Note: the PDK is modified. The flow below ran on IHP SG13G2 with a modified .lib file, in which the cells' delays, pin capacitances and power were randomly rescaled. The results are therefore not those of the original IHP SG13G2. The other PDK files (.lef, .gds, wire RC) are unchanged.

===== src/rtl/even_parity_framer.sv =====
// even_parity_framer
// Serial transmit controller: accepts a parallel word over valid/ready,
// shifts it out LSB-first one bit per clock, then appends an even-parity
// bit so each frame (data plus parity) carries an even number of ones.
// A programmable number of idle cycles separates consecutive frames.
// All outputs are registered; the FSM computes next-cycle output values
// alongside the next state.

module even_parity_framer #(
  parameter int DATA_W = 8,
  parameter int GAP    = 1
) (
  input  logic              clk,
  input  logic              rst,
  input  logic              in_valid,
  output logic              in_ready,
  input  logic [DATA_W-1:0] in_data,
  output logic              ser_out,
  output logic              ser_valid,
  output logic              frame_start,
  output logic              frame_end,
  output logic              busy,
  output logic [7:0]        frame_cnt
);

  // Bit counter must hold values 0..DATA_W.
  localparam int CNT_W = $clog2(DATA_W + 1);
  // Gap counter only needs to reach GAP-1; keep at least one bit so the
  // declaration stays legal when GAP is 0 or 1.
  localparam int GAP_W = (GAP > 1) ? $clog2(GAP) : 1;

  localparam logic [CNT_W-1:0] LAST_BIT = CNT_W'(DATA_W - 1);
  localparam logic [GAP_W-1:0] GAP_LAST = GAP_W'((GAP > 0) ? (GAP - 1) : 0);

  typedef enum logic [1:0] {
    ST_IDLE   = 2'd0,
    ST_DATA   = 2'd1,
    ST_PARITY = 2'd2,
    ST_GAP    = 2'd3
  } state_t;

  // One step of the running even-parity accumulation.
  function automatic logic parity_step(input logic acc_in, input logic b_in);
    return acc_in ^ b_in;
  endfunction

  state_t            state_r;
  logic [DATA_W-1:0] shreg_r;
  logic              acc_r;
  logic [CNT_W-1:0]  bit_cnt_r;
  logic [GAP_W-1:0]  gap_cnt_r;

  logic [DATA_W-1:0] shreg_nxt_s;
  logic              acc_nxt_s;

  // Shifted word and parity including the bit currently on the line.
  always_comb begin
    shreg_nxt_s = shreg_r >> 1;
    acc_nxt_s   = parity_step(acc_r, shreg_r[0]);
  end

  // Frame sequencer: state, datapath registers and registered outputs.
  always_ff @(posedge clk) begin
    if (rst) begin
      state_r     <= ST_IDLE;
      shreg_r     <= '0;
      acc_r       <= 1'b0;
      bit_cnt_r   <= '0;
      gap_cnt_r   <= '0;
      in_ready    <= 1'b1;
      ser_out     <= 1'b0;
      ser_valid   <= 1'b0;
      frame_start <= 1'b0;
      frame_end   <= 1'b0;
      busy        <= 1'b0;
      frame_cnt   <= 8'd0;
    end else begin
      case (state_r)
        ST_IDLE: begin
          if (in_valid) begin
            // Accept: bit 0 goes on the line in the very next cycle.
            shreg_r     <= in_data;
            acc_r       <= 1'b0;
            bit_cnt_r   <= '0;
            state_r     <= ST_DATA;
            in_ready    <= 1'b0;
            ser_out     <= in_data[0];
            ser_valid   <= 1'b1;
            frame_start <= 1'b1;
            frame_end   <= 1'b0;
            busy        <= 1'b1;
          end else begin
            state_r     <= ST_IDLE;
            in_ready    <= 1'b1;
            ser_out     <= 1'b0;
            ser_valid   <= 1'b0;
            frame_start <= 1'b0;
            frame_end   <= 1'b0;
            busy        <= 1'b0;
          end
        end

        ST_DATA: begin
          shreg_r     <= shreg_nxt_s;
          acc_r       <= acc_nxt_s;
          bit_cnt_r   <= bit_cnt_r + CNT_W'(1);
          in_ready    <= 1'b0;
          ser_valid   <= 1'b1;
          frame_start <= 1'b0;
          busy        <= 1'b1;
          if (bit_cnt_r == LAST_BIT) begin
            // Last data bit is on the line now; parity follows.
            state_r   <= ST_PARITY;
            ser_out   <= acc_nxt_s;
            frame_end <= 1'b1;
          end else begin
            state_r   <= ST_DATA;
            ser_out   <= shreg_nxt_s[0];
            frame_end <= 1'b0;
          end
        end

        ST_PARITY: begin
          frame_cnt   <= frame_cnt + 8'd1;
          ser_out     <= 1'b0;
          ser_valid   <= 1'b0;
          frame_start <= 1'b0;
          frame_end   <= 1'b0;
          if (GAP > 0) begin
            state_r   <= ST_GAP;
            gap_cnt_r <= '0;
            in_ready  <= 1'b0;
            busy      <= 1'b1;
          end else begin
            state_r   <= ST_IDLE;
            in_ready  <= 1'b1;
            busy      <= 1'b0;
          end
        end

        ST_GAP: begin
          ser_out     <= 1'b0;
          ser_valid   <= 1'b0;
          frame_start <= 1'b0;
          frame_end   <= 1'b0;
          if (gap_cnt_r == GAP_LAST) begin
            state_r  <= ST_IDLE;
            in_ready <= 1'b1;
            busy     <= 1'b0;
          end else begin
            state_r   <= ST_GAP;
            gap_cnt_r <= gap_cnt_r + GAP_W'(1);
            in_ready  <= 1'b0;
            busy      <= 1'b1;
          end
        end

        default: begin
          state_r     <= ST_IDLE;
          in_ready    <= 1'b1;
          ser_out     <= 1'b0;
          ser_valid   <= 1'b0;
          frame_start <= 1'b0;
          frame_end   <= 1'b0;
          busy        <= 1'b0;
        end
      endcase
    end
  end

endmodule


===== config.mk =====
export PLATFORM = ihp-sg13g2
export DESIGN_NAME = even_parity_framer
export DESIGN_NICKNAME = d
export VERILOG_FILES = /design/src/rtl/even_parity_framer.sv
export SDC_FILE = /design/constraint.sdc
export NUM_CORES = 1
export LEC_CHECK = 0
export BUFFER_PORTS_ARGS = -buffer_cell sg13g2_buf_2
export CAP_MARGIN = 20
export CELL_PAD_IN_SITES_DETAIL_PLACEMENT = 0
export CELL_PAD_IN_SITES_GLOBAL_PLACEMENT = 1
export CORE_MARGIN = 25
export CORE_UTILIZATION = 45
export CTS_CLUSTER_SIZE = 6
export DETAILED_ROUTE_END_ITERATION = 10
export LIB_FILES = /design/modified/sg13g2_stdcell_typ_1p20V_25C.lib
export PLACE_DENSITY_LB_ADDON = 0.1
export REMOVE_ABC_BUFFERS = 1
export SYNTH_ARGS = -nofsm -noshare
export SYNTH_HDL_FRONTEND = slang
export SYNTH_SLANG_ARGS = --single-unit

===== constraint.sdc =====
create_clock -name clk -period 1.3 [get_ports clk]
set_clock_uncertainty 0.2 [all_clocks]
set_input_delay 0.26 -clock clk [delete_from_list [all_inputs] [get_ports clk]]
set_output_delay 0.26 -clock clk [all_outputs]
set_load 0.1 [all_outputs]

===== ihp-sg13g2_excerpts/config.mk =====
# Some lines of ihp-sg13g2/config.mk
# A value set with ?= is a default, which the design's own settings replace.
export DONT_USE_CELLS += \
sg13g2_lgcp_1 \
sg13g2_sighold \
sg13g2_slgcp_1 \
sg13g2_dfrbp_2
export MIN_ROUTING_LAYER    ?= Metal2
export MAX_ROUTING_LAYER    ?= Metal5

===== ihp-sg13g2_excerpts/tech.lef =====
# Some lines of ihp-sg13g2/lef/sg13g2_tech.lef
LAYER Metal1
  TYPE ROUTING ;
  DIRECTION HORIZONTAL ;
  PITCH 0.42 ;
  WIDTH 0.16 ;
END Metal1
LAYER Metal2
  TYPE ROUTING ;
  DIRECTION VERTICAL ;
  PITCH 0.48 ;
  WIDTH 0.20 ;
END Metal2
LAYER Metal3
  TYPE ROUTING ;
  DIRECTION HORIZONTAL ;
  PITCH 0.42 ;
  WIDTH 0.20 ;
END Metal3
LAYER Metal4
  TYPE ROUTING ;
  DIRECTION VERTICAL ;
  PITCH 0.48 ;
  WIDTH 0.20 ;
END Metal4
LAYER Metal5
  TYPE ROUTING ;
  DIRECTION HORIZONTAL ;
  PITCH 0.42 ;
  WIDTH 0.20 ;
END Metal5
# Some lines of ihp-sg13g2/lef/sg13g2_stdcell.lef
SITE CoreSite
  CLASS CORE ;
  SIZE 0.48 BY 3.78 ;
END CoreSite

===== ihp-sg13g2_excerpts/setRC.tcl =====
# Some lines of ihp-sg13g2/setRC.tcl
# kohm/um and pF/um, for estimates until the routed wires are extracted.
set_layer_rc -layer Metal2 -resistance 2.53519E-03 -capacitance 1.69121E-04
set_layer_rc -layer Metal3 -resistance 1.54329E-03 -capacitance 1.82832E-04
set_layer_rc -layer Metal4 -resistance 6.31424E-04 -capacitance 1.66454E-04
set_layer_rc -layer Metal5 -resistance 6.84051E-04 -capacitance 8.57431E-05
set_wire_rc -signal -resistance 2.07259E-03 -capacitance 1.73072E-04
set_wire_rc -clock -resistance 2.48603E-03 -capacitance 1.44812E-04

===== ihp-sg13g2_excerpts/modified/cells.lib =====
/* modified .lib: these are not the original PDK's values */
/* Excerpt of the modified library that the flow read. It holds, for a selection of cell families,
   the type with the most total area after synthesis (run 1). Some cells of the worst setup path
   after synthesis (run 1) are included. Some of that path's arcs have their delay table, with only
   the index points near the path's slews and loads. Of an arc's conditions, only those that set its
   delay on the path are kept. Further tables are examples, with their first few index points only.
   Everything else is left out. */
/* /design/modified/sg13g2_stdcell_typ_1p20V_25C.lib (modified) */
library (sg13g2_stdcell_typ_1p20V_25C) {
  delay_model : table_lookup;
  capacitive_load_unit (1,pf);
  leakage_power_unit : "1pW";
  time_unit : "1ns";
  voltage_unit : "1V";
  nom_voltage : 1.2;
  power_lut_template (POWER_7x7ds1) {
    variable_1 : input_transition_time;
    variable_2 : total_output_net_capacitance;
  }
  lu_table_template (TIMING_DELAY_7x7ds1) {
    variable_1 : input_net_transition;
    variable_2 : total_output_net_capacitance;
  }
  power_lut_template (passive_POWER_7x1ds1) {
    variable_1 : input_transition_time;
  }
  cell (sg13g2_a21oi_1) {
    area : 9.072;
    cell_leakage_power : 109.898;
    pin (Y) {
      direction : "output";
      function : "!((A1*A2)+B1)";
      timing () {
        related_pin : "A1";
        timing_sense : negative_unate;
        timing_type : combinational;
        cell_rise (TIMING_DELAY_7x7ds1) {
          index_1 ("0.0186, 0.0966, 0.174");
          index_2 ("0.001, 0.0234, 0.039");
          values ( \
            "0.0309607, 0.117944, 0.177366", \
            "0.0479475, 0.139367, 0.199069", \
            "0.0572462, 0.157378, 0.21784" \
          );
        }
      }
    }
    pin (A1) {
      direction : "input";
      capacitance : 0.00334545;
      rise_capacitance : 0.00331437;
      fall_capacitance : 0.00337653;
    }
    pin (A2) {
      direction : "input";
      capacitance : 0.00338493;
      rise_capacitance : 0.00343636;
      fall_capacitance : 0.00333351;
    }
    pin (B1) {
      direction : "input";
      capacitance : 0.0031949;
      rise_capacitance : 0.00327317;
      fall_capacitance : 0.00311665;
    }
  }
  cell (sg13g2_and2_1) {
    area : 9.072;
    cell_leakage_power : 144.491;
    pin (X) {
      direction : "output";
      function : "(A*B)";
      timing () {
        related_pin : "A";
        timing_sense : positive_unate;
        timing_type : combinational;
        cell_rise (TIMING_DELAY_7x7ds1) {
          index_1 ("0.0186, 0.0966");
          index_2 ("0.001, 0.0234, 0.039");
          values ( \
            "0.0477342, 0.097259, 0.128725", \
            "0.0709108, 0.121136, 0.152548" \
          );
        }
      }
    }
    pin (A) {
      direction : "input";
      capacitance : 0.00264426;
      rise_capacitance : 0.00264614;
      fall_capacitance : 0.00264237;
    }
    pin (B) {
      direction : "input";
      capacitance : 0.00263756;
      rise_capacitance : 0.00269308;
      fall_capacitance : 0.00258205;
    }
  }
  cell (sg13g2_buf_8) {
    area : 23.5872;
    cell_leakage_power : 914.351;
    pin (X) {
      direction : "output";
      function : "A";
      timing () {
        related_pin : "A";
        timing_sense : positive_unate;
        timing_type : combinational;
        cell_rise (TIMING_DELAY_7x7ds1) {
          index_1 ("0.0186, 0.0966");
          index_2 ("0.001, 0.1872, 0.312");
          values ( \
            "0.0631336, 0.145443, 0.195013", \
            "0.105857, 0.189495, 0.238897" \
          );
        }
      }
    }
    pin (A) {
      direction : "input";
      capacitance : 0.0103646;
      rise_capacitance : 0.0105377;
      fall_capacitance : 0.0101915;
    }
  }
  cell (sg13g2_dfrbpq_1) {
    area : 48.9888;
    cell_leakage_power : 347.151;
    pin (Q) {
      direction : "output";
      function : "IQ";
      timing () {
        related_pin : "CLK";
        timing_sense : non_unate;
        timing_type : rising_edge;
        cell_rise (TIMING_DELAY_7x7ds1) {
          index_1 ("0.0186, 0.0966, 0.174");
          index_2 ("0.0648, 0.108, 0.18, 0.3");
          values ( \
            "0.333375, 0.451721, 0.648906, 0.977397", \
            "0.3709, 0.489324, 0.686635, 1.01577", \
            "0.39617, 0.514558, 0.711791, 1.0423" \
          );
        }
      }
    }
    pin (CLK) {
      direction : "input";
      capacitance : 0.00271429;
      rise_capacitance : 0.00290996;
      fall_capacitance : 0.002486;
      internal_power () {
        rise_power (passive_POWER_7x1ds1) {
          index_1 ("0.0186, 0.0966");
          values ( \
            "0.00673855, 0.0065029" \
          );
        }
      }
    }
    pin (D) {
      direction : "input";
      capacitance : 0.00139123;
      rise_capacitance : 0.00138134;
      fall_capacitance : 0.00140113;
    }
    pin (RESET_B) {
      direction : "input";
      capacitance : 0.00498493;
      rise_capacitance : 0.00499466;
      fall_capacitance : 0.00497681;
    }
    ff (IQ,IQN) {
      clear : "RESET_B'";
      clocked_on : "CLK";
      next_state : "D";
    }
  }
  cell (sg13g2_inv_1) {
    area : 5.4432;
    cell_leakage_power : 45.3623;
    pin (Y) {
      direction : "output";
      function : "!(A)";
      timing () {
        related_pin : "A";
        timing_sense : negative_unate;
        timing_type : combinational;
        cell_rise (TIMING_DELAY_7x7ds1) {
          index_1 ("0.0186, 0.0966, 0.174");
          index_2 ("0.001, 0.0234, 0.039");
          values ( \
            "0.0228268, 0.0942356, 0.142232", \
            "0.0442151, 0.141391, 0.1913", \
            "0.0548998, 0.178743, 0.234473" \
          );
        }
      }
    }
    pin (A) {
      direction : "input";
      capacitance : 0.00278143;
      rise_capacitance : 0.00283162;
      fall_capacitance : 0.00273124;
    }
  }
  cell (sg13g2_mux2_1) {
    area : 18.144;
    cell_leakage_power : 189.681;
    pin (X) {
      direction : "output";
      function : "(!S*A0)+(S*A1)";
      timing () {
        related_pin : "A0";
        timing_sense : positive_unate;
        timing_type : combinational;
        cell_rise (TIMING_DELAY_7x7ds1) {
          index_1 ("0.0186, 0.0966");
          index_2 ("0.001, 0.0234");
          values ( \
            "0.0886492, 0.167891", \
            "0.128499, 0.208114" \
          );
        }
      }
      internal_power () {
        related_pin : "S";
        rise_power (POWER_7x7ds1) {
          index_1 ("0.0186, 0.0966, 0.174");
          index_2 ("0.001, 0.0234, 0.039");
          values ( \
            "0.00608144, 0.00633644, 0.00635486", \
            "0.00602024, 0.00626231, 0.00630144", \
            "0.00599933, 0.00619397, 0.00623524" \
          );
        }
      }
    }
    pin (A0) {
      direction : "input";
      capacitance : 0.00250249;
      rise_capacitance : 0.00254071;
      fall_capacitance : 0.00246427;
    }
    pin (A1) {
      direction : "input";
      capacitance : 0.00259615;
      rise_capacitance : 0.00263421;
      fall_capacitance : 0.00255809;
    }
    pin (S) {
      direction : "input";
      capacitance : 0.00454528;
      rise_capacitance : 0.00458693;
      fall_capacitance : 0.00450363;
    }
  }
  cell (sg13g2_nand2_1) {
    area : 7.2576;
    cell_leakage_power : 62.5591;
    pin (Y) {
      direction : "output";
      function : "!(A*B)";
      timing () {
        related_pin : "A";
        timing_sense : negative_unate;
        timing_type : combinational;
        cell_fall (TIMING_DELAY_7x7ds1) {
          index_1 ("0.3294, 0.6408");
          index_2 ("0.001, 0.0234");
          values ( \
            "0.0991675, 0.306014", \
            "0.128803, 0.404273" \
          );
        }
      }
    }
    pin (A) {
      direction : "input";
      capacitance : 0.00297251;
      rise_capacitance : 0.00301547;
      fall_capacitance : 0.00292955;
    }
    pin (B) {
      direction : "input";
      capacitance : 0.00306746;
      rise_capacitance : 0.00318891;
      fall_capacitance : 0.00294601;
    }
  }
  cell (sg13g2_nor2_1) {
    area : 7.2576;
    cell_leakage_power : 75.4604;
    pin (Y) {
      direction : "output";
      function : "!(A+B)";
      timing () {
        related_pin : "B";
        timing_sense : negative_unate;
        timing_type : combinational;
        cell_fall (TIMING_DELAY_7x7ds1) {
          index_1 ("0.0186, 0.0966");
          index_2 ("0.001, 0.0234, 0.039");
          values ( \
            "0.016454, 0.0553055, 0.0811583", \
            "0.0323974, 0.0898357, 0.117893" \
          );
        }
      }
      internal_power () {
        related_pin : "B";
        rise_power (POWER_7x7ds1) {
          index_1 ("0.0186, 0.0966");
          index_2 ("0.001, 0.0234, 0.039");
          values ( \
            "0.00120234, 0.00142722, 0.00142857", \
            "0.00115744, 0.00129088, 0.00131" \
          );
        }
      }
    }
    pin (A) {
      direction : "input";
      capacitance : 0.00361841;
      rise_capacitance : 0.00358449;
      fall_capacitance : 0.00365232;
    }
    pin (B) {
      direction : "input";
      capacitance : 0.00347368;
      rise_capacitance : 0.0035614;
      fall_capacitance : 0.00338595;
    }
  }
  cell (sg13g2_nor4_1) {
    area : 10.8864;
    pin (Y) {
      direction : "output";
      function : "!(A+B+C+D)";
      timing () {
        related_pin : "B";
        timing_sense : negative_unate;
        timing_type : combinational;
        cell_rise (TIMING_DELAY_7x7ds1) {
          index_1 ("0.174, 0.3294, 0.6408");
          index_2 ("0.001, 0.0234");
          values ( \
            "0.114596, 0.318833", \
            "0.132327, 0.348905", \
            "0.154507, 0.402552" \
          );
        }
      }
    }
    pin (A) {
      direction : "input";
      capacitance : 0.00355423;
      rise_capacitance : 0.00351336;
      fall_capacitance : 0.0035951;
    }
    pin (B) {
      direction : "input";
      capacitance : 0.00357357;
      rise_capacitance : 0.00356271;
      fall_capacitance : 0.00358442;
    }
    pin (C) {
      direction : "input";
      capacitance : 0.00353707;
      rise_capacitance : 0.00355354;
      fall_capacitance : 0.00352059;
    }
    pin (D) {
      direction : "input";
      capacitance : 0.00337078;
      rise_capacitance : 0.00348011;
      fall_capacitance : 0.00326147;
    }
  }
  cell (sg13g2_o21ai_1) {
    area : 9.072;
    cell_leakage_power : 162.099;
    pin (Y) {
      direction : "output";
      function : "!((A1+A2)*B1)";
      timing () {
        related_pin : "A1";
        timing_sense : negative_unate;
        timing_type : combinational;
        cell_rise (TIMING_DELAY_7x7ds1) {
          index_1 ("0.0186, 0.0966");
          index_2 ("0.001, 0.0234, 0.039");
          values ( \
            "0.0487943, 0.163248, 0.241618", \
            "0.0696043, 0.186903, 0.265481" \
          );
        }
      }
    }
    pin (A1) {
      direction : "input";
      capacitance : 0.00337155;
      rise_capacitance : 0.00346418;
      fall_capacitance : 0.00327892;
    }
    pin (A2) {
      direction : "input";
      capacitance : 0.0033406;
      rise_capacitance : 0.00352754;
      fall_capacitance : 0.00315366;
    }
    pin (B1) {
      direction : "input";
      capacitance : 0.00320963;
      rise_capacitance : 0.00329962;
      fall_capacitance : 0.00311964;
    }
  }
  cell (sg13g2_or2_2) {
    area : 10.8864;
    cell_leakage_power : 146.264;
    pin (X) {
      direction : "output";
      function : "(A+B)";
      timing () {
        related_pin : "A";
        timing_sense : positive_unate;
        timing_type : combinational;
        cell_rise (TIMING_DELAY_7x7ds1) {
          index_1 ("0.0186, 0.0966, 0.174");
          index_2 ("0.001, 0.0468");
          values ( \
            "0.0446069, 0.0925853", \
            "0.0724417, 0.120935", \
            "0.0914563, 0.141385" \
          );
        }
      }
    }
    pin (A) {
      direction : "input";
      capacitance : 0.00267714;
      rise_capacitance : 0.00266436;
      fall_capacitance : 0.00268992;
    }
    pin (B) {
      direction : "input";
      capacitance : 0.00248916;
      rise_capacitance : 0.00254627;
      fall_capacitance : 0.00243203;
    }
  }
  cell (sg13g2_tiehi) {
    area : 7.2576;
    cell_leakage_power : 62.7114;
    pin (L_HI) {
      direction : "output";
      function : "1";
    }
  }
  cell (sg13g2_xnor2_1) {
    area : 14.5152;
    cell_leakage_power : 202.558;
    pin (Y) {
      direction : "output";
      function : "!(A^B)";
      timing () {
        related_pin : "B";
        timing_sense : positive_unate;
        timing_type : combinational;
        when : "A";
        cell_rise (TIMING_DELAY_7x7ds1) {
          index_1 ("0.0186, 0.0966, 0.174");
          index_2 ("0.001, 0.0234, 0.039");
          values ( \
            "0.0428853, 0.0849845, 0.111954", \
            "0.0632085, 0.106257, 0.133477", \
            "0.0766578, 0.12027, 0.14762" \
          );
        }
      }
    }
    pin (A) {
      direction : "input";
      capacitance : 0.00550935;
      rise_capacitance : 0.00554188;
      fall_capacitance : 0.00547683;
    }
    pin (B) {
      direction : "input";
      capacitance : 0.00498654;
      rise_capacitance : 0.00500742;
      fall_capacitance : 0.00496567;
    }
  }
}

(results with the modified .lib)
### Yosys cells after proc, flatten, opt, wreduce, memory -nomap -nowiden

Index checks and enable logic that the tools add are counted.

* input port bits: 11
* register bits after elaboration: 30

* reduce and logical (&&, ||, !) cells: 8
* eq/ne operators: 5
* bitwise logic cells: 1
* add/sub/neg operators: 3
* muxes and demuxes: 25

Operators by type and width (count)
* 8-bit one-hot mux with 2 select lines: 1
* 1-bit one-hot mux with 3 select lines: 4
* 1-bit 2-to-1 mux: 10
* 8-bit by 1-bit adder with 8-bit output, second input constant: 1
* 8-bit 2-to-1 mux: 1
* 1-bit one-hot mux with 2 select lines: 4
* 2-bit one-hot mux with 4 select lines: 1
* 4-bit one-hot mux with 2 select lines: 1
* 3-bit OR reduction: 2
* 4-bit by 1-bit adder with 4-bit output, second input constant: 1
* 2-bit equality test, second input constant: 2
* 4-bit by 3-bit equality test with 1-bit output, second input constant: 1
* 2-bit 2-to-1 mux: 2
* 4-bit 2-to-1 mux: 1
* 2-bit nonzero test: 2
* 2-bit OR reduction: 2
* 2-bit by 1-bit equality test with 1-bit output, second input constant: 1
* 2-bit logical NOT: 1
* 2-bit inequality test, second input constant: 1
* 2-bit AND reduction: 1
* 1-bit adder, second input constant: 1
* 1-bit bitwise XOR: 1

### Depth between registers and ports, before layout

Gate-level depths: netlist (run 1).

* word-level depth: 3
* depth in mapped cells: 6
* gate-level depth less buffers: 4

### Least setup slack after synthesis (run 1)

No wires, ideal clock.

* path type: register to register
* from: register frame_cnt[0]
* to: register frame_cnt[7]
* arrival: 0.964 ns
* cell stages (with the launch flop): 5
* path slack: 0.015 ns
* library setup time: 0.121 ns
* cell sequence: dfrbpq_1 -> nand2_1 -> nor4_1 -> xnor2_1 -> nor2_1

* cells in the longest elaborated chain, start to end: 1

RTL lines
* from (decl): RTL line 23 `output logic [7:0] frame_cnt`
* from (signal assigned): RTL line 124 `frame_cnt <= frame_cnt + 8'd1;`
* 8-bit by 1-bit adder with 8-bit output: RTL line 124

No other way between the ends.
A chain may end at the register's enable or synchronous reset.

### Worst setup path after layout (run 1)

* from: input port in_valid
* to: register bit_cnt_r[3]

* cells in the longest elaborated chain, start to end: 2

RTL lines
* from (decl): RTL line 15 `input logic in_valid,`
* 2-bit inequality test (no line)
* 2-bit AND reduction (no line)
* to (signal assigned): RTL line 106 `bit_cnt_r <= bit_cnt_r + CNT_W'(1);`
* to (decl): RTL line 50 `logic [CNT_W-1:0] bit_cnt_r;`

No other way between the ends.

### The excerpt's cells in the synthesized netlist (run 1)

Instances and area
* dfrbpq_1: count 29, total area 1420.7 sq um
* nor2_1: count 32, total area 232.2 sq um
* mux2_1: count 8, total area 145.2 sq um
* a21oi_1: count 8, total area 72.6 sq um
* xnor2_1: count 5, total area 72.6 sq um
* buf_8: count 3, total area 70.8 sq um
* nand2_1: count 7, total area 50.8 sq um
* inv_1: count 6, total area 32.7 sq um
* or2_2: count 3, total area 32.7 sq um
* nor4_1: count 2, total area 21.8 sq um
* o21ai_1: count 2, total area 18.1 sq um
* and2_1: count 1, total area 9.1 sq um
* tiehi: count 1, total area 7.3 sq um
* other types (13): count 35, total area 377.3 sq um
* all cells: count 142, total area 2563.7 sq um

### Worst setup path after synthesis (run 1), arc by arc

No wires, ideal clock.

* path type: register to register
* clock arrival at the launching flip-flop: 0.0000 ns

Arcs
* dfrbpq_1: arc CLK->Q, edges rise->rise, input transition 0.0000 ns, fanout 5, load 0.1142 pF, arc delay 0.4598 ns
* nand2_1: arc A->Y, edges rise->fall, input transition 0.4626 ns, fanout 4, load 0.0141 pF, arc delay 0.2500 ns
* nor4_1: arc B->Y, edges fall->rise, input transition 0.1971 ns, fanout 1, load 0.0050 pF, arc delay 0.1541 ns
* xnor2_1: arc B->Y, edges rise->rise, input transition 0.1230 ns, fanout 1, load 0.0036 pF, arc delay 0.0727 ns
* nor2_1: arc B->Y, edges rise->fall, input transition 0.0670 ns, fanout 1, load 0.0014 pF, arc delay 0.0272 ns

* arrival: 0.9638 ns
* required time: 0.9792 ns
* path slack: 0.0153 ns

(results with the modified .lib)
==> results of run 1 <==
per-stage QoR:
step | setup slack (ns) | cell area, sq um | cells | utilization (%) | power [uW]
final | 0.0670 | 3160 | 210 | 58.7 | 1380
after global routing | 0.0173 | 3160 | 210 | 58.7 | 1470
after CTS | 0.0257 | 3140 | 210 | 58.4 | 1400
after detailed placement | 0.163 | 2930 | 194 | 54.5 | 929
after global placement | 0.179 | 2930 | 194 | 54.5 | 927
after floorplan | 0.0209 | 2650 | 162 | - | 880
power by group:
part	total (uW)	internal, uW	switching, uW
registers	777	762	15.1
logic	152	47.9	104
clock network	448	227	221
worst max-delay path by stage:
stage	slack, ns	endpoint	start	cells after the start
2_1_floorplan	0.02	frame_cnt[7]$_SDFFE_PP0P_	frame_cnt[0]$_SDFFE_PP0P_	4
3_3_place_gp	0.18	ser_out$_SDFF_PP0_	bit_cnt_r[2]$_SDFFE_PP0P_	3
3_5_place_dp	0.16	shreg_r[7]$_SDFFE_PP0P_	state_r[0]$_SDFF_PP0_	6
4_1_cts	0.03	shreg_r[1]$_SDFFE_PP0P_	in_valid	7
5_1_grt	0.02	shreg_r[1]$_SDFFE_PP0P_	in_valid	7
6_report	0.07	bit_cnt_r[3]$_SDFFE_PP0P_	in_valid	6
tightest hold or removal path, stage by stage, from the launching register on:
cell and delay (ns):
dfrbpq_1 0.18, a22oi_1 0.05, nor2_1 0.02
registers in the layout, summed over array words and instances (netlist names):
| register | count |
|---|---|
| acc_r | 1 |
| ser_out | 1 |
| frame_end | 1 |
| frame_start | 1 |
| state_r | 2 |
| shreg_r | 8 |
| ser_valid | 1 |
| busy | 1 |
| frame_cnt | 8 |
| in_ready | 1 |
| bit_cnt_r | 4 |
cell usage in the layout, fill, tap and decap left out, types with 4 or more instances in the layout:
cell type,Yosys,final
xor2_1,4,4
buf_4,1,11
mux2_1,8,8
dfrbpq_1,29,29
buf_1,4,7
a21oi_1,8,8
buf_2,0,23
xnor2_1,5,5
dlygate4sd3_1,0,4
tiehi,1,29
nor3_1,8,8
nor2_1,32,31
inv_1,6,9
nand2_1,7,7
timing repair:
| item | in CTS | in global routing |
|---|---|---|
| gates resized for setup | 0 | 3 |
| endpoints found under the hold margin | 5 | 0 |
| hold buffers | 4 | 0 |
| endpoints found under the setup margin | 0 | 8 |
final cells by class:
cell class                 instances  area share (%)
multi-input combinational         98            31.4
clock inverter                     3           0.517
inverter                           6            1.03
sequential                        29            45.0
clock buffer                       9            4.14
tie                               29            6.67
timing repair buffer              36            11.2
routing by layer:
layer / GRT usage (%) / vias to the layer above / routed length (microns)
Metal1: - / 597 / -
Metal2: 10.8 / 462 / 2390
Metal3: 5.93 / 13 / 1820
Metal4: 0 / 2 / 41
Metal5: 0 / - / 7
kinds of logic after synthesis:
group	count (synthesis)	synth area share [%]
mux	8	5.66
xor+xnor	9	5.10
flops	29	55.4
simple gates	67	22.4
compound gates	14	5.45
buf+inv	14	5.73
other cells	1	0.283
==> impl_metrics.env, run 1 <==
export IMPL_antenna_cells=0
export IMPL_nWellTaps=0
export IMPL_holdPathEnd="shreg_r[7]$_SDFFE_PP0P_"
export IMPL_drv_fanout=0
export IMPL_finalNetCount=220
export IMPL_fin_crit_sh_pct=94.8
export IMPL_cp_slowest_cell="dlygate4sd3_1"
export IMPL_crit_buf_inv=2
export IMPL_cts_root_buf="buf_4"
export IMPL_timing_final_hold_violations=0
export IMPL_grt_pass1_vias=1073
export IMPL_netlist_area_leader_share_pct=55.4
export IMPL_via_count=1074
export IMPL_ys_top_cells_by_area="dfrbpq_1 55%, nor2_1 9.1%, mux2_1 5.7%"
export IMPL_num_rows=19
export IMPL_period_needed_ns=1.23
export IMPL_r2r_end="bit_cnt_r[3]$_SDFFE_PP0P_"
export IMPL_drive_gt1_share_pct=19.0
export IMPL_dieArea_sq_um=15700
export IMPL_cts_sinks=29
export IMPL_worstHoldStart="shreg_r[7]$_SDFFE_PP0P_"
export IMPL_worstMarginPinSlew_ns=0.297
export IMPL_maxSlewViolCount=0
export IMPL_register_area_sq_um=1420
export IMPL_firstDrtPassIters=4
export IMPL_synth_most_common_cell="nor2_1"
export IMPL_power_density_nw_per_um2=436
export IMPL_path_clk_slew_ns=0.04
export IMPL_synth_cell_types=26
export IMPL_synthTopCellsByCount="32 x nor2_1, 29 x dfrbpq_1, 8 x a21oi_1, 8 x mux2_1, 8 x nor3_1"
export IMPL_viasPerCell=5.11
export IMPL_grt_usage_pct=4.04
export IMPL_drc=0
export IMPL_clock_path_buffers=2
export IMPL_status="finished clean"
export IMPL_tns_ns=0
export IMPL_cp_arrival_ns=1.18
export IMPL_cts_buffers=9
export IMPL_syn_inst=142
export IMPL_reg2reg_depth=5
export IMPL_dieWidth_microns=125
export IMPL_drv_cap=0
export IMPL_grt_pass1_wl_microns=6730
export IMPL_htree_num_levels=3
export IMPL_ios=25
export IMPL_hold_ws_ns=0.0865
export IMPL_ys_warn_count=1
export IMPL_path_max_fanout=4
export IMPL_die_h_microns=125
export IMPL_synth_largest_area_cell="dfrbpq_1"
export IMPL_slew_headroom_pct=88.2
export IMPL_grt_setup_unrepaired="false"
export IMPL_p_leak_uw=0.160
export IMPL_yosysSeqAreaShare_pct=55.4
export IMPL_avgRoutedWirePerCell_microns=20.3
export IMPL_clock_fmax_mhz=811
export IMPL_portBuffers=24
export IMPL_syn_cell_area_sq_um=2560
export IMPL_min_path_type="flop to flop"
export IMPL_place_congestion=0.493
export IMPL_r2r_start="state_r[0]$_SDFF_PP0_"
export IMPL_ys_ff_latch=29
export IMPL_grt_overflow=0
export IMPL_whs_path_depth=2
export IMPL_dr_first_iter_drc_count=55
export IMPL_antenna_found_initial=0
export IMPL_crit_path_cell_trace="dlygate4sd3_1 -> buf_2 -> nand2b_1 -> nor2_1 -> nand3b_1 -> a21oi_1"
export IMPL_postCtsSetupBuffers=0
export IMPL_initial_core_util_pct=47.7
export IMPL_r2r_slack_ns=0.14
export IMPL_drt_wl_total_microns=4260
export IMPL_num_fill_cells=301
export IMPL_syn_mean_instance_area_sq_um=18.1
export IMPL_worst_ep_required_time_ns=1.24
export IMPL_ys_flop_type="dfrbpq_1"
export IMPL_tritoncts="built"
export IMPL_route_antenna_remaining_nets=0
export IMPL_critPathCaptureType="flop"
export IMPL_crit_path_max_incr_delay_ns=0.40
export IMPL_worstSkewPairLatency_ns=0.26
export IMPL_core_area_sq_um=5380
export IMPL_setup_violations=0
export IMPL_dp_hpwl_microns=3240
export IMPL_grt_max_degree=9
export IMPL_crit_type="input port to flop"
export IMPL_critPathTopFamily="buffers and inverters"
export IMPL_area_growth_pct=23.1
export IMPL_start_kind="input port"
export IMPL_multi_input_area_sq_um=992
export IMPL_peakVddDrop_v=0.00720
(Power assumes the default switching activity.)
==> run 2: changes to the inputs <==
--- a/config.mk
+++ b/config.mk
@@ -14,7 +14,7 @@
 export CTS_CLUSTER_SIZE = 6
 export DETAILED_ROUTE_END_ITERATION = 10
 export LIB_FILES = /design/modified/sg13g2_stdcell_typ_1p20V_25C.lib
-export PLACE_DENSITY_LB_ADDON = 0.1
+export PLACE_DENSITY = 0.88
 export REMOVE_ABC_BUFFERS = 1
 export SYNTH_ARGS = -nofsm -noshare
 export SYNTH_HDL_FRONTEND = slang
(results with the modified .lib)
==> impl_metrics.env, run 2 (synthesis results as in run 1) <==
export IMPL_status="finished clean"
export IMPL_power_switching_uw=332
export IMPL_placed_area_sq_um=2920
export IMPL_min_path_type="input port to flop"
export IMPL_place_congestion=0.489
export IMPL_drt_wl_total_microns=4220
export IMPL_cp_slowest_cell="buf_2"
export IMPL_drv_cap=0
export IMPL_dieWidth_microns=125
export IMPL_initial_core_util_pct=47.7
export IMPL_period_needed_ns=1.23
export IMPL_num_rows=19
export IMPL_cp_arrival_ns=0.77
export IMPL_postCtsSetupBuffers=0
export IMPL_route_antenna_remaining_nets=0
export IMPL_portBuffers=24
export IMPL_dr_wl_metal3_microns=1830
export IMPL_core_area_sq_um=5380
export IMPL_dieArea_sq_um=15700
export IMPL_clock_fmax_mhz=811
export IMPL_slew_headroom_pct=88.7
export IMPL_htree_num_levels=3
export IMPL_top_layer="Metal4"
export IMPL_avgRoutedWirePerCell_microns=20.2
export IMPL_worst_ep_required_time_ns=0.84
export IMPL_power_density_nw_per_um2=436
export IMPL_dpl_worst_slack_ns=0.0673
export IMPL_cts_root_buf="buf_4"
export IMPL_grt_setup_unrepaired="false"
export IMPL_via_count=1095
export IMPL_cts_sinks=29
export IMPL_critPathTopFamily="buffers and inverters"
export IMPL_crit_path_cell_trace="buf_2"
export IMPL_peakVddDrop_v=0.00299
export IMPL_cts_buffers=9
export IMPL_start_kind="flop"
export IMPL_viasPerCell=5.24
export IMPL_firstDrtPassIters=4
export IMPL_netSwitchingFraction_pct=24.3
export IMPL_clock_path_buffers=2
export IMPL_intPower_uw=1040
export IMPL_p_comb_share_pct=11.1
export IMPL_finalNetCount=219
export IMPL_area_growth_pct=22.4
export IMPL_drc=0
export IMPL_crit_path_max_incr_delay_ns=0.28
export IMPL_path_clk_slew_ns=0.04
export IMPL_most_common_layout_cells="32 x nor2_1, 29 x dfrbpq_1, 29 x tiehi"
export IMPL_antenna_cells=0
export IMPL_tritoncts="built"
export IMPL_crit_buf_inv=1
export IMPL_final_common_cell="nor2_1"
export IMPL_p_seq_share_pct=56.8
export IMPL_dp_hpwl_microns=3340
export IMPL_setup_violations=0
export IMPL_dr_first_iter_drc_count=36
export IMPL_final_util_pct=58.3
export IMPL_top_regs="frame_cnt: 8 flops, shreg_r: 8 flops, bit_cnt_r: 4 flops"
export IMPL_grt_overflow=0
export IMPL_crit_type="flop to primary output"
export IMPL_drv_fanout=0
export IMPL_grt_usage_pct=4.01
export IMPL_nWellTaps=0
export IMPL_fin_crit_sh_pct=94.8
export IMPL_grt_max_degree=9
export IMPL_maxSlewViolCount=0
export IMPL_die_h_microns=125
export IMPL_drive_gt1_share_pct=19.1
export IMPL_timing_final_hold_violations=0
export IMPL_route_metal4_wl_microns=41
export IMPL_setup_ws_ns=0.0677
export IMPL_fin_area_sq_um=3140
export IMPL_worstSkewPairLatency_ns=0.26
export IMPL_clock_power_share_pct=32.1
export IMPL_metal2_length_microns=2360
export IMPL_path_max_fanout=5
export IMPL_tns_ns=0
export IMPL_p_leak_uw=0.158
export IMPL_grt_pass1_vias=1132
export IMPL_worstMarginPinSlew_ns=0.283
export IMPL_grt_pass1_wl_microns=6670
export IMPL_critPathCaptureType="primary output"
export IMPL_ios=25
export IMPL_antenna_found_initial=0
-- run 2: cell count changes in the layout (fill, tap and decap cells not counted), sizes merged --
| cell | delta |
|---|---|
| buf | -1 |
-- run 2: worst paths after layout --
kind	from	depth (start not counted)	slack, ns	to
worst min-delay path	in_valid	3	0.03	ser_valid$_SDFF_PP0_
worst min register to register	frame_cnt[7]$_SDFFE_PP0P_	2	0.09	frame_cnt[7]$_SDFFE_PP0P_
worst max-delay path	frame_cnt[2]$_SDFFE_PP0P_	1	0.07	frame_cnt[2]
worst max register to register	state_r[0]$_SDFF_PP0_	6	0.12	shreg_r[6]$_SDFFE_PP0P_
-- run 2: repair_timing --
item	in CTS	in global routing
endpoints found under the setup margin	0	7
hold buffers	4	0
gates resized for setup	0	1
hold endpoints to repair	4	0
-- run 2: routing by layer --
layer,up-vias,GRT usage [%]
Metal3,18,5.95
Metal2,481,10.7
Metal4,0,0
Metal1,596,-
Metal5,-,0
-- run 2: metrics by stage --
step	std cells	power, uW	hold slack [ns]
3_3_place_gp	193	925	0.0708
6_report	209	1370	0.0261
5_1_grt	209	1450	0.00596
4_1_cts	209	1380	0.0166
2_1_floorplan	162	880	0.0589
3_5_place_dp	193	929	0.0759
-- run 2: worst register-to-register path, stage by stage, from the launching register on --
cell and delay (ns):
dfrbpq_1 0.23, buf_1 0.16, nor2_1 0.11, or2_2 0.11, buf_2 0.14, nor2_1 0.05
nor3_1 0.06
-- run 2: area by class of cell --
class | instances | area (sq um)
tie | 29 | 210
inverter | 6 | 32.7
multi-input combinational | 98 | 989
timing repair buffer | 35 | 337
fill | 305 | 2240
clock inverter | 3 | 16.3
clock buffer | 9 | 131
sequential | 29 | 1420
-- run 2: power by group through the flow --
stage                     registers (uW)  logic, uW  clock network, uW
after floorplan                      818       61.9                  0
after global placement               784        140                  0
after detailed placement             786        144                  0
after CTS                            777        151                456
after global routing                 780        167                500
final                                777        151                440
==> run 3: changes to the inputs <==
--- a/config.mk
+++ b/config.mk
@@ -15,7 +15,6 @@
 export DETAILED_ROUTE_END_ITERATION = 10
 export LIB_FILES = /design/modified/sg13g2_stdcell_typ_1p20V_25C.lib
 export PLACE_DENSITY = 0.88
-export REMOVE_ABC_BUFFERS = 1
 export SYNTH_ARGS = -nofsm -noshare
 export SYNTH_HDL_FRONTEND = slang
 export SYNTH_SLANG_ARGS = --single-unit
(results with the modified .lib)
==> impl_metrics.env, run 3 (synthesis results as in run 1) <==
export IMPL_area_growth_pct=22.6
export IMPL_portBuffers=24
export IMPL_via_count=1013
export IMPL_min_path_type="input port to flop"
export IMPL_dpl_worst_slack_ns=0.154
export IMPL_final_common_cell="nor2_1"
export IMPL_reg2reg_depth=6
export IMPL_path_clk_slew_ns=0.04
export IMPL_dr_first_iter_drc_count=38
export IMPL_crit_type="flop to primary output"
export IMPL_r2r_slack_ns=0.14
export IMPL_route_antenna_remaining_nets=0
export IMPL_setup_violations=0
export IMPL_die_h_microns=125
export IMPL_cts_buffers=9
export IMPL_clock_fmax_mhz=814
export IMPL_antenna_cells=0
export IMPL_totalPowerFinal_uw=1370
export IMPL_r2r_start="state_r[0]$_SDFF_PP0_"
export IMPL_timing_final_hold_violations=0
export IMPL_tns_ns=0
export IMPL_path_max_fanout=5
export IMPL_crit_buf_inv=1
export IMPL_use_metal2_pct=10.3
export IMPL_grt_usage_pct=3.84
export IMPL_avgRoutedWirePerCell_microns=19.6
export IMPL_crit_path_max_incr_delay_ns=0.28
export IMPL_grt_pass1_wl_microns=6600
export IMPL_gr_usage_metal4_pct=0
export IMPL_crit_path_cell_trace="buf_2"
export IMPL_whs_path_depth=3
export IMPL_finalNetCount=219
export IMPL_tritoncts="built"
export IMPL_clock_path_buffers=2
export IMPL_grt_pass1_vias=1079
export IMPL_worstSkewPairLatency_ns=0.26
export IMPL_p_leak_uw=0.163
export IMPL_hold_buffers=3
export IMPL_grt_overflow=0
export IMPL_setup_ws_ns=0.0714
export IMPL_drv_cap=0
export IMPL_peakVddDrop_v=0.00612
export IMPL_most_common_layout_cells="32 x nor2_1, 29 x dfrbpq_1, 29 x tiehi"
export IMPL_stdcell_count=209
export IMPL_top_regs="frame_cnt: 8 flops, shreg_r: 8 flops, bit_cnt_r: 4 flops"
export IMPL_status="finished clean"
export IMPL_cts_sinks=29
export IMPL_dp_hpwl_microns=3180
export IMPL_post_cts_resized=0
export IMPL_slew_headroom_pct=88.5
export IMPL_nWellTaps=0
export IMPL_period_needed_ns=1.23
export IMPL_htree_num_levels=3
export IMPL_dieWidth_microns=125
export IMPL_grtUsagemetal3_pct=5.59
export IMPL_critPathCaptureType="primary output"
export IMPL_grt_setup_unrepaired="false"
export IMPL_cts_root_buf="buf_4"
export IMPL_num_fill_cells=282
export IMPL_ios=25
export IMPL_multi_input_area_sq_um=989
export IMPL_dieArea_sq_um=15700
export IMPL_antenna_found_initial=0
export IMPL_cp_arrival_ns=0.77
export IMPL_drc=0
export IMPL_r2r_end="busy$_SDFF_PP0_"
export IMPL_grt_max_degree=9
export IMPL_fin_crit_sh_pct=94.5
export IMPL_dpl_cell_count=194
export IMPL_holdPathEnd="ser_out$_SDFF_PP0_"
export IMPL_initial_core_util_pct=47.7
export IMPL_power_density_nw_per_um2=436
export IMPL_cp_slowest_cell="buf_2"
export IMPL_critPathTopFamily="buffers and inverters"
export IMPL_viasPerCell=4.85
export IMPL_core_area_sq_um=5380
export IMPL_drv_fanout=0
export IMPL_firstDrtPassIters=4
export IMPL_start_kind="flop"
export IMPL_maxSlewViolCount=0
export IMPL_drive_gt1_share_pct=19.1
export IMPL_final_util_pct=58.4
export IMPL_place_congestion=0.491
export IMPL_register_area_sq_um=1420
export IMPL_postCtsSetupBuffers=0
export IMPL_worstMarginPinSlew_ns=0.288
export IMPL_worstHoldStart="in_valid"
export IMPL_drt_wl_total_microns=4100
export IMPL_worst_ep_required_time_ns=0.84
export IMPL_num_rows=19
export IMPL_grt_most_used_layer="Metal2"
## run 3: changes by cell type in the layout (fill, tap and decap cells not counted)
cell | before | now
dlygate4sd3_1 | 4 | 3
buf_8 | 0 | 1
buf_2 | 26 | 25
buf_1 | 5 | 6
## run 3: final cells by class
class                   instances  area share [%]
repair buffers                 35            10.9
multi-input cells              98            31.5
inverters                       6            1.04
clock inverters                 3           0.520
flip-flops and latches         29            45.2
tie cells                      29            6.70
clock buffers                   9            4.16
## run 3: report_power, final
| part | internal (uW) | switching, uW |
|---|---|---|
| clock network | 227 | 217 |
| logic | 47.5 | 102 |
| registers | 762 | 15.5 |
| total | 1040 | 334 |
## run 3: worst max path at each step
stage                                   start                        end  slack [ns]  cells after the start
CTS                 frame_cnt[2]$_SDFFE_PP0P_               frame_cnt[2]        0.05                      1
global route        frame_cnt[2]$_SDFFE_PP0P_               frame_cnt[2]       0.002                      1
finish              frame_cnt[2]$_SDFFE_PP0P_               frame_cnt[2]        0.07                      1
global placement        state_r[1]$_SDFF_PP0_         ser_out$_SDFF_PP0_        0.19                      5
floorplan           frame_cnt[0]$_SDFFE_PP0P_  frame_cnt[7]$_SDFFE_PP0P_        0.02                      4
detailed placement      state_r[0]$_SDFF_PP0_            busy$_SDFF_PP0_        0.15                      6
## run 3: layer usage
metal	routed length (microns)	vias to the layer above
Metal4	36	0
Metal3	1720	6
Metal2	2340	412
Metal1	-	595
Metal5	0	-
## run 3: per-stage QoR
step | hold WS (ns) | area [sq um]
2_1_floorplan | 0.0597 | 2770
3_3_place_gp | 0.0721 | 2950
3_5_place_dp | 0.0727 | 2950
4_1_cts | 0.0100 | 3140
5_1_grt | 0.0184 | 3140
6_report | 0.0207 | 3140
